`src/rtl/parity_rr_dispatcher.sv`:
```
// Pops words from a FIFO, drops bad-parity words with a saturating count, and offers good words
// round-robin to NUM_REQ requesters (pop->offer 2 cycles, offer held until the chosen requester grants).
package types_pkg;
  typedef enum logic {ODD, EVEN} parity_mode_t;
  typedef enum logic {MSB, LSB} parity_bit_t;
endpackage

module parity_rr_dispatcher
  import types_pkg::*;
#(
  parameter int           DATA_WIDTH        = 8,
  parameter parity_mode_t PARITY_MODE       = ODD,
  parameter parity_bit_t  PARITY_BIT_CHOICE = MSB,
  parameter int           NUM_REQ           = 4,
  parameter int           CNT_WIDTH         = 16
) (
  input  logic                  clk_i,
  input  logic                  rst_ni,
  input  logic                  enable_i,
  input  logic                  pop_valid_i,
  input  logic [DATA_WIDTH-1:0] pop_data_i,
  output logic                  pop_grant_o,
  input  logic [NUM_REQ-1:0]    req_i,
  output logic [NUM_REQ-1:0]    valid_o,
  input  logic [NUM_REQ-1:0]    grant_i,
  output logic [DATA_WIDTH-2:0] data_o,
  output logic                  err_o,
  output logic [CNT_WIDTH-1:0]  err_cnt_o
);

  localparam int IW = $clog2(NUM_REQ);

  typedef enum logic [1:0] {IDLE, HOLD, SEND} state_t;

  state_t                state;
  logic [IW-1:0]         ptr;
  logic [IW-1:0]         winner;
  logic [DATA_WIDTH-2:0] hold;

  logic                  parity_ok;
  logic [DATA_WIDTH-2:0] payload;
  logic [IW-1:0]         arb;
  logic                  arb_found;
  logic [IW-1:0]         ptr_after;

  assign parity_ok = (^pop_data_i) == (PARITY_MODE == ODD);
  assign payload   = (PARITY_BIT_CHOICE == MSB) ? pop_data_i[DATA_WIDTH-2:0]
                                                : pop_data_i[DATA_WIDTH-1:1];

  // Reset gates the pop request so nothing leaves the FIFO while rst_ni is low.
  assign pop_grant_o = rst_ni & (state == IDLE) & enable_i & pop_valid_i;
  assign valid_o     = (state == SEND) ? (NUM_REQ'(1) << winner) : '0;
  assign data_o      = (state == SEND) ? hold : '0;

  always_comb begin
    int k;
    k         = 0;
    arb       = '0;
    arb_found = 1'b0;
    for (int i = 0; i < NUM_REQ; i++) begin
      k = int'(ptr) + i;
      if (k >= NUM_REQ) k = k - NUM_REQ;
      if (!arb_found && req_i[IW'(k)]) begin
        arb       = IW'(k);
        arb_found = 1'b1;
      end
    end
  end

  assign ptr_after = (winner == IW'(NUM_REQ - 1)) ? '0 : winner + 1'b1;

  always_ff @(posedge clk_i or negedge rst_ni) begin
    if (!rst_ni) begin
      state     <= IDLE;
      ptr       <= '0;
      winner    <= '0;
      hold      <= '0;
      err_o     <= 1'b0;
      err_cnt_o <= '0;
    end else begin
      err_o <= 1'b0;
      case (state)
        IDLE: begin
          if (pop_grant_o) begin
            if (parity_ok) begin
              hold  <= payload;
              state <= HOLD;
            end else begin
              err_o <= 1'b1;
              if (err_cnt_o != '1) err_cnt_o <= err_cnt_o + 1'b1;
            end
          end
        end
        HOLD: begin
          if (arb_found) begin
            winner <= arb;
            state  <= SEND;
          end
        end
        SEND: begin
          if (grant_i[winner]) begin
            ptr   <= ptr_after;
            state <= IDLE;
          end
        end
        default: state <= IDLE;
      endcase
    end
  end

endmodule
```
`config.mk`:
```
export PLATFORM = asap7
export DESIGN_NAME = parity_rr_dispatcher
export DESIGN_NICKNAME = d
export VERILOG_FILES = /design/src/rtl/parity_rr_dispatcher.sv
export SDC_FILE = /design/constraint.sdc
export NUM_CORES = 1
export LEC_CHECK = 0
export ABC_CLOCK_PERIOD_IN_PS = 300
export BUFFER_PORTS_ARGS = -buffer_cell BUFx2_ASAP7_75t_R
export CAP_MARGIN = 20
export CORE_MARGIN = 1
export CORE_UTILIZATION = 45
export CORNER = TC
export CTS_BUF_LIST = BUFx4_ASAP7_75t_R BUFx8_ASAP7_75t_R
export DETAILED_ROUTE_END_ITERATION = 10
export HOLD_SLACK_MARGIN = 10.0
export PLACE_DENSITY_LB_ADDON = 0.15
export REMOVE_ABC_BUFFERS = 1
export SYNTH_ARGS = -nofsm -noshare
export SYNTH_HDL_FRONTEND = slang
export SYNTH_SLANG_ARGS = --single-unit
```
`constraint.sdc`:
```
# times in ps, capacitances in fF
create_clock -name clk_i -period 300 [get_ports clk_i]
set_clock_uncertainty 5 [all_clocks]
set_input_delay 75 -clock clk_i [delete_from_list [all_inputs] [get_ports clk_i]]
set_output_delay 75 -clock clk_i [all_outputs]
set_load 2 [all_outputs]
```
* After elaboration in Yosys (flattened, before gate mapping)
Index checks and enable logic that the tools add are counted.
Cells by class: add/subtract/negate cells 9, magnitude comparators 9, equality and inequality tests 8, shift-type cells 1, mux-type cells 37, bitwise logic cells 4, reductions and logical operators 13
Operators by type and width (count):
- 2-bit 2-to-1 mux | 13
- 16-bit by 1-bit adder with 16-bit output, second input constant | 1
- 2-bit by 4-bit < comparator with 1-bit output, second input constant | 4
- 1-bit 2-to-1 mux | 16
- 16-bit inequality test, second input constant | 1
- 1-bit binary-select mux with 2-bit select | 5
- 3-bit greater-or-equal comparator, second input constant | 3
- 4-bit AND reduction | 2
- 8-bit XOR reduction | 1
- 2-bit by 1-bit subtractor with 2-bit output, second input constant | 4
- 7-bit 2-to-1 mux | 1
- 2-bit by 2-bit adder with 3-bit output, second input constant | 2
- 2-bit inequality test, second input constant | 3
- 2-bit one-hot mux with 3 select lines | 1
- 2-bit equality test, second input constant | 2
- 4-bit 2-to-1 mux | 1
- 2-bit AND reduction | 2
- 1-bit by 2-bit left shift with 4-bit output, first input constant | 1
- 2-bit by 1-bit adder with 3-bit output, second input constant | 1
- 1-bit AND | 3
- 2-bit by 3-bit greater-or-equal comparator with 1-bit output, second input constant | 1
- 1-bit logical AND | 3
- 1-bit zero test | 3
- 2-bit by 3-bit < comparator with 1-bit output, second input constant | 1
- other kinds (6) | 6
Word-level totals: register bits 30, bits of input ports 20, word-level logic and storage cells 87

* Logic depth before layout (Yosys ltp)
Gate-level depths: netlist of run 1.
depth in word-level cells 17, depth in mapped cells 7, depth with buffers taken out 6

* Least setup slack after synthesis of run 1
Ideal clock, no wire load.
kind input to register, from in pop_data_i[7], to reg err_cnt_o[11], library setup time 27.1 ps, data arrival time 267.3 ps, setup slack 0.7 ps, cell stages on the path 7, path through XOR2x2 -> XNOR2x1 -> XNOR2x1 -> OR3x2 -> BUFx6f -> OR3x1 -> XNOR2x1
Between the ends: longest elaborated chain between the ends 3
RTL lines:
- from (decl) | RTL line 21 | input logic [DATA_WIDTH-1:0] pop_data_i,
- 8-bit XOR reduction | RTL line 46 | assign parity_ok = (^pop_data_i) == (PARITY_MODE == ODD);
- 1-bit NOT (no line)
- 4-bit AND reduction (no line)
- to (signal assigned) | RTL line 90 | if (err_cnt_o != '1) err_cnt_o <= err_cnt_o + 1'b1;
- to (decl) | RTL line 28 | output logic [CNT_WIDTH-1:0] err_cnt_o
Every way passes these cells. A chain may end at the register's enable or synchronous reset.

* Worst setup path in the final report of run 1
from reg state[0], to out data_o[1]
Between the ends: longest elaborated chain between the ends 2
RTL lines:
- from (decl) | RTL line 35 | state_t state;
- from (signal assigned) | RTL line 74 | state <= IDLE;
- from (signal assigned) | RTL line 87 | state <= HOLD;
- from (signal assigned) | RTL line 97 | state <= SEND;
- 2-bit equality test | RTL line 53 | assign data_o = (state == SEND) ? hold : '0;
- 7-bit 2-to-1 mux | RTL line 53
- to (decl) | RTL line 26 | output logic [DATA_WIDTH-2:0] data_o,
Every way passes these cells.

==> results of run 1 <==
through the flow:
stage	TNS [ps]	cell area, um2	setup WS (ps)	power (W)
floorplan	-11.7	25.5	-5.62	0.000299
global placement	-183	32.1	-22.2	0.000349
detailed placement	-227	32.1	-26.2	0.000349
CTS	0	33.6	0.406	0.000462
global route	-16.1	34.0	-3.71	0.000482
finish	0	34.0	3.95	0.000466
cell type report:
cell class / instances / area [um2] / area share
sequential: 30 / 11.4 / 0.334
multi-input combinational: 106 / 11.7 / 0.343
inverter: 30 / 1.33 / 0.0390
timing repair buffer: 71 / 5.74 / 0.169
tap: 54 / 1.57 / 0.0463
clock buffer: 8 / 1.04 / 0.0304
tie: 30 / 1.31 / 0.0385
cell families after synthesis:
family                 share of synthesized area
AO/OA/AOI/OAI                              0.116
AND/OR/NAND/NOR                            0.224
buffers and inverters                     0.0653
other                                    0.00178
XOR/XNOR                                   0.130
flip-flops                                 0.463
what timing repair did:
action                     CTS  global route
setup buffers                4             2
cloned                       0             1
setup endpoints to repair   11            13
pin swaps                    0             1
hold buffers                 0             0
gates resized for setup      2            10
per-layer routing:
layer | vias up | track usage
M7 | - | 0
M6 | 0 | 0
M5 | 0 | 0.0273
M4 | 33 | 0.0321
M3 | 82 | 0.128
M2 | 990 | 0.143
M1 | 711 | -
flip-flops by register name, summed over array words and instances (netlist names):
name       flops
err_cnt_o     16
hold           7
ptr            2
state          2
winner         2
err_o          1
placed cells by master, fill, tap and decap left out, types with 7 or more instances in the layout:
cell type and instances:
TIEHIx1_ASAP7_75t_R 30, DFFASRHQNx1_ASAP7_75t_R 30, OR3x1_ASAP7_75t_R 13, XNOR2x2_ASAP7_75t_R 7
XNOR2x1_ASAP7_75t_R 10, OR4x1_ASAP7_75t_R 8, AO21x1_ASAP7_75t_R 11, NOR2x1_ASAP7_75t_R 22
INVx1_ASAP7_75t_R 29, BUFx3_ASAP7_75t_R 29, BUFx2_ASAP7_75t_R 40
power by group:
part | total, W | switching [W] | internal (W)
clock network | 0.000104 | 0.0000410 | 0.0000632
registers | 0.000175 | 0.0000324 | 0.000143
logic | 0.000186 | 0.0000851 | 0.000101
total | 0.000466 | 0.000158 | 0.000307
Yosys cell counts (2+ instances only):
library cell,n
DFFASRHQNx1_ASAP7_75t_R,30
INVx1_ASAP7_75t_R,30
NOR2x1_ASAP7_75t_R,22
OR3x1_ASAP7_75t_R,12
AO21x1_ASAP7_75t_R,11
XNOR2x1_ASAP7_75t_R,10
OR4x1_ASAP7_75t_R,8
XNOR2x2_ASAP7_75t_R,7
AND2x2_ASAP7_75t_R,5
NAND2x1_ASAP7_75t_R,5
OAI21x1_ASAP7_75t_R,5
AND3x1_ASAP7_75t_R,4
OA21x2_ASAP7_75t_R,4
BUFx2_ASAP7_75t_R,2
OA211x2_ASAP7_75t_R,2
XOR2x2_ASAP7_75t_R,2
worst reg2reg max path, stage delays in order (launching register included):
cell	delay (ps)
DFFASRHQNx1_ASAP7_75t_R	65
BUFx3_ASAP7_75t_R	25
AND5x2_ASAP7_75t_R	33
INVx1_ASAP7_75t_R	17
OR3x1_ASAP7_75t_R	49
OR4x1_ASAP7_75t_R	44
XNOR2x2_ASAP7_75t_R	30
worst paths after layout:
check	start	to	cells past startpoint
max in group asynchronous	rst_ni	hold[6]$_DFFE_PN0P_	2
worst min register to register	err_cnt_o[8]$_DFFE_PN0P_	err_cnt_o[8]$_DFFE_PN0P_	2
min in group asynchronous	rst_ni	ptr[0]$_DFFE_PN0P_	2
worst max register to register	state[1]$_DFFE_PN0P_	err_cnt_o[12]$_DFFE_PN0P_	6
worst min-delay path	pop_data_i[6]	hold[6]$_DFFE_PN0P_	2
worst max-delay path	state[0]$_DFFE_PN0P_	data_o[1]	5
==> results by stage, run 1 <==
CTS:
- The tree is rooted in a BUFx4_ASAP7_75t_R.
- In this run, CTS created clock tree buffers numbering 5.
- The number of H-tree levels is 2.
- The tree built by TritonCTS fans out to 30 sinks.
- The clock input transition at the sequential cells of the worst setup and hold paths is 20 ps.
- Clock latency on the worst-skew pair, taken at its later pin, is 54 ps.
- TritonCTS built the clock tree.
- The maximum clock path buffer count is 2.

Job:
- Across the run, the number of max-cap violations was 0.

Place:
- The routability congestion estimate from global placement is 0.527.
- The count of placed standard cells including taps is 314.
- The placed wire-length estimate after detailed placement is 351 um.
- During placement, the flow inserted port buffers numbering 48.

Critical path:
- Grouping stages by cell kind, the critical path spends the most delay in buffers and inverters.
- The slowest cell on the critical path is DFFASRHQNx1_ASAP7_75t_R.
- The most prevalent standard cell on the critical path is BUFx3_ASAP7_75t_R.
- The arrival time of the worst setup path is 216 ps.
- Along the worst path, the maximum fanout reaches 7.
- The data required time of the worst path is 220 ps.
- The buffers plus inverters on the worst setup path is 3.
- The setup path with the least slack is of type reg2out.
- STA classifies the critical path endpoint as an output pin.
- The largest stage delay on the critical path is 63 ps.
- Traced cell by cell, the critical path runs through BUFx3 -> NAND2x2 -> BUFx6f -> NOR2x1 -> BUFx3.
- The element type at the critical path start is a flop.
- The setup check on the worst reg-to-reg path leaves a slack of 17 ps.

Route:
- Wire segments on M3 add up to 222 um in the final route.
- The via count is 1816.
- The first detailed-routing pass took 3 iterations.
- The post-detailed-route DRC marker count is 0.
- After detailed routing, the wire length on M2 is 178 um.
- In this run, the number of DRC markers left after iteration 0 of detailed routing was 16.
- The via density per instance is 5.52.
- Signal routing reaches up to M5.
- The count of nets left with antenna violations once routing finished came out at 0.
- After detailed routing, the average wire length per cell comes to 1.40 um.
- Wire segments on M4 add up to 38 um in the final route.
- The final wirelength is 462 um.

Synthesis:
- Synthesis instantiated 26 different standard cells from the library.
- The sequential share of the synthesized area is 0.463.
- In the synthesized netlist the dominant register cell turns out to be DFFASRHQNx1_ASAP7_75t_R.
- The cell type with the largest total area after synthesis is DFFASRHQNx1_ASAP7_75t_R.
- The share of flip-flops with an asynchronous set or reset after synthesis is 1.00.
- Counting every instance in the synthesized netlist gives 169.
- The synthesized netlist occupies a cell area of 24.6 um2.
- The share of synthesized area in the top cell type comes to 0.463.
- Counting flops and latches in the post-synthesis netlist gives 30.
- The mean post-synth cell area is 0.145 um2.
- In the post-synthesis netlist, the biggest area contributors are DFFASRHQNx1_ASAP7_75t_R, NOR2x1_ASAP7_75t_R, XNOR2x1_ASAP7_75t_R, INVx1_ASAP7_75t_R, XNOR2x2_ASAP7_75t_R.
- The number of warnings issued by yosys is 1.

Die:
- The floorplan has 27 rows.
- The effective utilization at floorplan is 0.459.
- From left edge to right edge, the die measures 9.39 um.
- The core region is 53.5 um2.
- The die covers 88.1 um2.
- The die extent in y is 9.39 um.
- During I/O placement, the number of pins put on the boundary was 49.

Timing:
- The top achievable clock speed is 3380 MHz.
- The number of setup violations in the final report is 0.
- The total count of max-transition violations in the final report is 0.
- The minimum period implied by the final worst setup slack is 296 ps.
- The count of final hold-check violations is 0.
- Setup repair after global routing could not meet its margin everywhere.
- The relative max-transition margin is 0.714.
- The post-route worst hold slack is 39.1 ps.
- The transition time at the pin with the least slew margin is 91.6 ps.
- In the finished design, the share of the clock period the worst path needs comes to 0.987.

Finish:
- Of the cells placed in the final design, the portion with a size suffix greater than 1 is 0.378.
- Fill cells in the final layout number 328.
- The area growth from synthesis to layout is 38.7%.
- 0 antenna diodes ended up in the layout.
- For this run, the post-layout net count is 294.
- For this run, the number of standard cells in the final layout without fillers is 329.
- The utilization after layout is 0.636.

GRT:
- In the global route stage, overall resource usage came out at 0.0673.
- The wire length of the first global-routing pass is 754 um.
- The number of global-route vias before repair was 1756.
- The global-route congestion overflow total is 0.
- Entering global routing, the biggest net connects 31 pins.

Run status:
- The run finished with clean final reports.

Hold path:
- The min-delay analysis places its worst path in the category in2reg.

Power:
- The maximum resistive drop on vdd is 2900 uV.
- The leakage power summed over all cells is 27.2 nW.
- The power per cell area is 13700 mW/mm2.
(Power assumes the default switching activity.)
==> inputs of run 2 (changes only) <==
--- a/config.mk
+++ b/config.mk
@@ -13,6 +13,7 @@
 export CORNER = TC
 export CTS_BUF_LIST = BUFx4_ASAP7_75t_R BUFx8_ASAP7_75t_R
 export DETAILED_ROUTE_END_ITERATION = 10
+export GPL_TIMING_DRIVEN = 0
 export HOLD_SLACK_MARGIN = 10.0
 export PLACE_DENSITY_LB_ADDON = 0.15
 export REMOVE_ABC_BUFFERS = 1
==> results by stage, run 2 (synthesis gave the netlist of run 1 again) <==
Power:
- Power spread over the standard cell area amounts to 13100 mW/mm2.
- The leakage power summed over all cells is 25.8 nW.
- The maximum resistive drop on vdd is 2600 uV.

Finish:
- The area growth from synthesis to layout is 35.3%.
- The antenna cell count is 0.
- The register with the most flip-flops is err_cnt_o.
- The largest registers in the layout are err_cnt_o: 16 flops, hold: 7 flops.
- The net total in the final layout is 287.
- Of the cells placed in the final design, the portion with a size suffix greater than 1 is 0.373.
- The number of cells in the finished layout apart from fillers is 322.
- The library cells used most frequently in the layout, excluding fill and tap cells, are BUFx2_ASAP7_75t_R, DFFASRHQNx1_ASAP7_75t_R, TIEHIx1_ASAP7_75t_R, INVx1_ASAP7_75t_R, BUFx3_ASAP7_75t_R.
- At the end of the flow the core is filled with cells to 0.621.
- The flip-flop count of the largest register, all copies and words added is 16.
- The most common cell after layout, fill and taps aside is BUFx2_ASAP7_75t_R.

Die:
- The effective utilization at floorplan is 0.459.
- Measured along the y axis, the die boundary spans 9.39 um.
- The site row count is 27.
- In this run the count of I/O pins placed on the die edge is 49.
- The floorplan step defined a core boundary enclosing 53.5 um2.
- The die covers 88.1 um2.
- The width of the die is 9.39 um.

CTS:
- The sink count of the clock tree is 30.
- Counting along the longest clock path gives a buffer depth of 2.
- Clock tree synthesis inserted a total of 5 buffers.
- TritonCTS built the clock tree.
- The root cell of the clock tree is BUFx4_ASAP7_75t_R.
- The number of H-tree levels is 2.
- The source-to-sink clock delay at the later pin of the worst-skew pair is 55 ps.
- The number of buffers inserted by hold repair at cts is 0.
- The clock input transition at the sequential cells of the worst setup and hold paths is 22 ps.

Critical path:
- The cell type group with the largest total delay on the critical path is flip-flops.
- The type of the setup path with the least slack is reg2out.
- On the worst path, the slowest cell contributes a delay of 83 ps.
- The worst setup path is captured at an output pin.
- The depth of the most critical reg-to-reg path is 6.
- Traced cell by cell, the critical path runs through NAND2x2 -> BUFx6f -> NOR2x1 -> BUFx3.
- The largest fanout on the critical path is 5.
- In this run the critical register-to-register path is launched from err_cnt_o[6]$_DFFE_PN0P_.
- In this run the critical register-to-register path is captured at err_cnt_o[10]$_DFFE_PN0P_.
- Setup slack on the worst reg-to-reg path comes out at 9 ps.
- Data arrives at the worst endpoint at 221 ps.
- The element type at the critical path start is a flop.
- The number of buffers and inverters on the critical path is 2.
- The data required time of the worst path is 220 ps.
- On the critical path, the stage with the largest delay is an instance of DFFASRHQNx1_ASAP7_75t_R.

Timing:
- Based on the critical path, the design can be clocked at up to 3320 MHz.
- The number of setup violations in the final report is 4.
- The smallest clock period supported by the final layout is computed as 301 ps.
- After layout, the worst setup slack is -0.857 ps.
- The count of final hold-check violations is 0.
- Setup repair after global routing could not meet its margin everywhere.
- In this run the tightest slew margin relative to its limit is 0.754.
- The transition time at the pin with the least slew margin is 78.7 ps.
- Dividing the final minimum period by the clock period gives 1.00.
- The total count of max-transition violations in the final report is 0.

Hold path:
- The min-delay analysis places its worst path in the category in2async.

Run status:
- The checks that failed: setup timing.
- The run finished, with violations left.

Route:
- The via count is 1796.
- The final wirelength is 464 um.
- For this run, design rule violations remaining after detail routing come to 0.
- The final antenna-violating net count is 0.
- Dividing the detail-routed wire length by the instance count gives 1.44 um.
- The DRC marker count from the first detailed-route iteration is 19.
- The via density per instance is 5.58.
- The pre-antenna-repair detailed-routing pass consisted of 2 iterations.

Place:
- Detailed placement ended at an HPWL of 328 um.
- The count of placed standard cells including taps is 297.
- The routability congestion estimate from global placement is 0.524.
- In this run the tool buffered the top-level ports with 48 buffer cells.

Job:
- Across the run, the number of max-cap violations was 0.

GRT:
- The M3 layer usage reported by global route is 0.130.
- The M4 usage in global routing is 0.0279.
- The number of global-route vias before repair is 1784.
- The M2 layer usage reported by global route is 0.149.
- The global routing usage summed across all routing layers is 0.0677.
- In this run the most used layer during global routing was M2.
- The first global-routing pass estimated 774 um of wire.
- Entering global routing, the biggest net connects 32 pins.
- For this run the aggregate overflow at the end of global routing stands at 0.
[run 2: how the worst max path moves through the flow]
stage | from | end | slack, ps | cells past startpoint
CTS | state[0]$_DFFE_PN0P_ | data_o[2] | -4 | 4
global route | state[0]$_DFFE_PN0P_ | data_o[3] | -8 | 4
global placement | rst_ni | err_cnt_o[12]$_DFFE_PN0P_ | -84 | 6
finish | state[0]$_DFFE_PN0P_ | data_o[1] | -0.9 | 4
floorplan | pop_data_i[7] | err_cnt_o[12]$_DFFE_PN0P_ | -6 | 6
detailed placement | rst_ni | err_cnt_o[12]$_DFFE_PN0P_ | -83 | 6
[run 2: through the flow]
stage          setup slack [ps]  cell area [um2]  hold WS [ps]  total power, W  TNS (ps)
2_1_floorplan             -5.62             25.5          48.8        0.000299     -11.7
3_3_place_gp              -83.7             30.6          67.1        0.000335     -1198
3_5_place_dp              -82.9             30.6          66.1        0.000336     -1177
4_1_cts                   -3.66             32.6          23.7        0.000433     -16.3
5_1_grt                   -7.80             33.2          24.1        0.000453     -54.7
6_report                 -0.857             33.2          22.3        0.000436     -2.06
[run 2: area by class of cell]
cell class	instances	area, um2
Timing Repair Buffer	64	5.18
Clock buffer	5	0.510
Sequential cell	30	11.4
Clock inverter	3	0.190
Tie cell	30	1.31
Fill cell	330	20.3
Inverter	30	1.34
Multi-Input combinational cell	106	11.8
Tap cell	54	1.57
[run 2: power by group]
| part | internal, W | total (W) | switching (W) | leakage, nW |
|---|---|---|---|---|
| combinational | 0.0000984 | 0.000183 | 0.0000843 | 20.0 |
| clock | 0.0000331 | 0.0000764 | 0.0000433 | 0.776 |
| sequential | 0.000143 | 0.000177 | 0.0000343 | 5.01 |
[run 2: per-layer routing]
metal  up-vias  part of all wire  wire length, um
M1         694                 -                -
M2         971              0.36              168
M3         100              0.48              224
M4          31              0.10               48
M5           0             0.050               23
M6           0                 0                0
M7           -                 0                0
[run 2: repair_timing]
action	in CTS	in global routing
gates resized for setup	7	10
setup endpoints to repair	27	19
pin swaps	2	3
setup buffers	12	4
gates cloned	1	0
==> inputs of run 3 (changes only) <==
--- a/config.mk
+++ b/config.mk
@@ -5,9 +5,9 @@
 export SDC_FILE = /design/constraint.sdc
 export NUM_CORES = 1
 export LEC_CHECK = 0
+export ABC_AREA = 1
 export ABC_CLOCK_PERIOD_IN_PS = 300
 export BUFFER_PORTS_ARGS = -buffer_cell BUFx2_ASAP7_75t_R
-export CAP_MARGIN = 20
 export CORE_MARGIN = 1
 export CORE_UTILIZATION = 45
 export CORNER = TC
==> results by stage, run 3 <==
Run status:
- The run finished with clean final reports.

Hold path:
- The worst hold-check path type is in2async.

Synthesis:
- In the post-synthesis netlist, the cell with the most instances is NAND2x1_ASAP7_75t_R.
- The mean post-synth cell area is 0.134 um2.
- The simple-gate portion of the synthesized area is 0.359.
- The cell type with the largest total area after synthesis is DFFASRHQNx1_ASAP7_75t_R.
- The share of the Yosys chip area taken by registers is 0.331.
- The area of the mapped netlist is 34.4 um2.
- The flop and latch count out of synthesis is 30.
- For this run, the number of Yosys warnings is 1.
- In the synthesized netlist, the cells that appear most often are NAND2x1_ASAP7_75t_R, INVx1_ASAP7_75t_R, DFFASRHQNx1_ASAP7_75t_R.
- The post-synthesis instance total is 257.
- The count of cell types in the netlist is 29.
- The parity-gate share of the synthesized area counting xor and xnor cells is 0.123.
- Of the total synthesized cell area, the portion taken by full adders, half adders and majority gates is 0.
- Sorting the synthesized cells by area gives the leading types as DFFASRHQNx1_ASAP7_75t_R, NAND2x1_ASAP7_75t_R, XOR2x2_ASAP7_75t_R, OAI21x1_ASAP7_75t_R, NAND2x2_ASAP7_75t_R.
- Of all flip-flops after synthesis, the portion carrying an async set or reset was 1.00.
- The area fraction in compound gates after synthesis came to 0.112.
- Among all flip-flop cells after synthesis, the most frequent one is DFFASRHQNx1_ASAP7_75t_R.
- The dominant combinational cell family by area after synthesis is simple AND/OR/NAND/NOR gates.
- The area fraction of the dominant cell type after synthesis is 0.331.

CTS:
- The TritonCTS clock tree is done.
- The root cell of the clock tree is BUFx4_ASAP7_75t_R.
- Buffers inserted to repair hold after CTS numbered 0.
- The maximum clock path buffer count is 2.
- The number of H-tree levels is 2.
- The number of buffers added by the clock tree synthesis step is 5.
- The later pin in the worst-skew pair is clocked with a latency of 53 ps.
- The sink count of the clock tree is 30.
- The clock input transition at the sequential cells of the worst setup and hold paths is 19 ps.

Timing:
- The count of final hold-check violations came to 0.
- The number of setup violations in the final report is 0.
- The worst pin sits at a relative slew slack of 0.756.
- Subtracting the final worst setup slack from the clock period gives 298 ps.
- Setup repair after global routing could not meet its margin everywhere.
- The transition time at the pin with the least slew margin is 78.2 ps.
- In the final timing run, aggregate negative setup slack is 0 ps.
- The total count of max-transition violations in the final report is 0.
- For this run, the top clock speed supported by timing is 3360 MHz.
- The final cycle utilization of the critical path is 0.992.
- The tightest hold path in the finished design has a slack of 19.4 ps.

Place:
- The count of placed standard cells including taps is 393.
- The placed wire-length estimate after detailed placement is 434 um.
- The count of buffers from port buffering is 48.
- At the end of routability-driven placement, the weighted congestion stood at 0.518.

Finish:
- In the final layout, the share of cells above drive strength 1 is 0.360.
- Measured on the finished design, the core utilization comes to 0.565.
- The largest registers in the layout are err_cnt_o: 16 flops, hold: 7 flops.
- The register with the most flip-flops in the layout has 16 of them.
- The count of cells in the finished layout, fillers not included, comes to 411.
- Relative to the synthesized area, the layout overhead comes to 23.5%.
- The antenna cell count is 0.
- The register with the most flip-flops is err_cnt_o.
- In the final design database the tool counted 368 nets.
- Leaving out fill and tap cells, the most frequent cells in the layout are NAND2x1_ASAP7_75t_R, BUFx2_ASAP7_75t_R, INVx1_ASAP7_75t_R, DFFASRHQNx1_ASAP7_75t_R, TIEHIx1_ASAP7_75t_R.

GRT:
- The wire length of the first global-routing pass is 978 um.
- The global-route congestion overflow total is 0.
- Entering global routing, the biggest net connects 32 pins.
- The number of global-route vias before repair is 2330.
- In the global route stage, overall resource usage came out at 0.0670.

Route:
- The pre-antenna-repair detailed-routing pass consisted of 2 iterations.
- The final antenna-violating net count is 0.
- Dividing the detail-routed wire length by the instance count gives 1.37 um.
- The via density per instance is 5.58.
- For this block, the initial DRC count from the detailed router was 49.
- The final route contains 2294 vias.
- The routed design has 562 um of wire.
- For this run, design rule violations remaining after detail routing come to 0.

Critical path:
- On the critical path the largest part of the delay comes from flip-flops.
- The critical path is of the reg2out type.
- Together, buffers and inverters on the worst path number 2.
- STA classifies the critical path startpoint as a flop.
- In this design, the stage delay of the slowest critical-path cell is 65 ps.
- The kind of end point of the critical path is an output pin.
- The arrival time of the worst setup path is 218 ps.
- The slowest cell on the critical path is DFFASRHQNx1_ASAP7_75t_R.
- The critical path goes through INVx2 -> AND2x2 -> AND3x1 -> BUFx2.
- The largest fanout on the critical path is 6.
- For the worst setup path, the data required time is 220 ps.

Power:
- The total internal power is 0.000322 W.
- The leakage power summed over all cells is 33.2 nW.
- Of the total power, combinational logic draws 0.563.
- Of the total power, the share spent switching nets is 0.435.
- The post-layout total power is 0.000571 W.
- The total net switching power is 0.000248 W.
- The maximum resistive drop on vdd is 2920 uV.
- The power per cell area is 13400 mW/mm2.
- Of the total power, the clock network draws 0.139.
- Of the total power, registers draw 0.298.

Die:
- 49 I/O pins were placed.
- The die area is 115 um2.
- The site row count is 32.
- The die is 10.7 um wide.
- The effective utilization at floorplan is 0.457.
- The die extent in y is 10.7 um.
- The core region is 75.1 um2.

Job:
- The max-cap check violation count is 0.
## run 3: layout make-up
cell class,instances,area (um2)
Tap cell,64,1.87
Inverter,39,1.75
Sequential cell,30,11.4
Fill cell,467,32.7
Tie cell,30,1.31
Clock buffer,6,0.685
Multi-Input combinational cell,182,20.5
Timing Repair Buffer,60,4.94
## run 3: kinds of logic after synthesis
family                    Yosys count
other                               1
xor gates and xnor gates           26
and+or+nand+nor                   122
buffers and inverters              44
DFF                                30
AOI/OAI and AO/OA                  34
## run 3: what timing repair did
item,in CTS,in global routing
gates cloned,0,0
setup buffers,11,1
resized for setup,5,1
setup endpoints to repair,23,16
pin swaps,2,1
## run 3: worst paths after layout
| check | startpoint | endpoint | slack [ps] | cells past startpoint |
|---|---|---|---|---|
| max in group asynchronous | rst_ni | err_cnt_o[1]$_DFFE_PN0P_ | 248 | 1 |
| hold / removal | rst_ni | hold[1]$_DFFE_PN0P_ | 19 | 1 |
| setup / recovery | state[1]$_DFFE_PN0P_ | valid_o[1] | 2 | 4 |
| min in group clk_i | pop_data_i[3] | hold[3]$_DFFE_PN0P_ | 40 | 3 |
| setup reg to reg | err_cnt_o[4]$_DFFE_PN0P_ | err_cnt_o[0]$_DFFE_PN0P_ | 7 | 7 |
| hold reg to reg | hold[5]$_DFFE_PN0P_ | hold[5]$_DFFE_PN0P_ | 51 | 1 |
## run 3: metal layers
layer  GRT usage  vias to the layer above  wire [um]
M3         0.137                       87        287
M7             0                        -          0
M4        0.0262                       34         42
M1             -                      930          -
M5        0.0227                        0         24
M2         0.142                     1243        208
M6             0                        0          0
## run 3: power groups by stage
| stage | clock (W) | sequential, W | combinational [W] |
|---|---|---|---|
| floorplan | 0 | 0.000180 | 0.000241 |
| CTS | 0.0000814 | 0.000171 | 0.000320 |
| detailed placement | 0 | 0.000186 | 0.000283 |
| global placement | 0 | 0.000185 | 0.000281 |
| finish | 0.0000794 | 0.000170 | 0.000321 |
| global route | 0.0000847 | 0.000173 | 0.000340 |
## run 3: stage by stage
stage          area (um2)  setup WS (ps)
2_1_floorplan        34.8          -8.70
3_3_place_gp         40.2          -87.6
3_5_place_dp         40.2          -88.3
4_1_cts              42.3           1.35
5_1_grt              42.4          -2.68
6_report             42.4           2.34
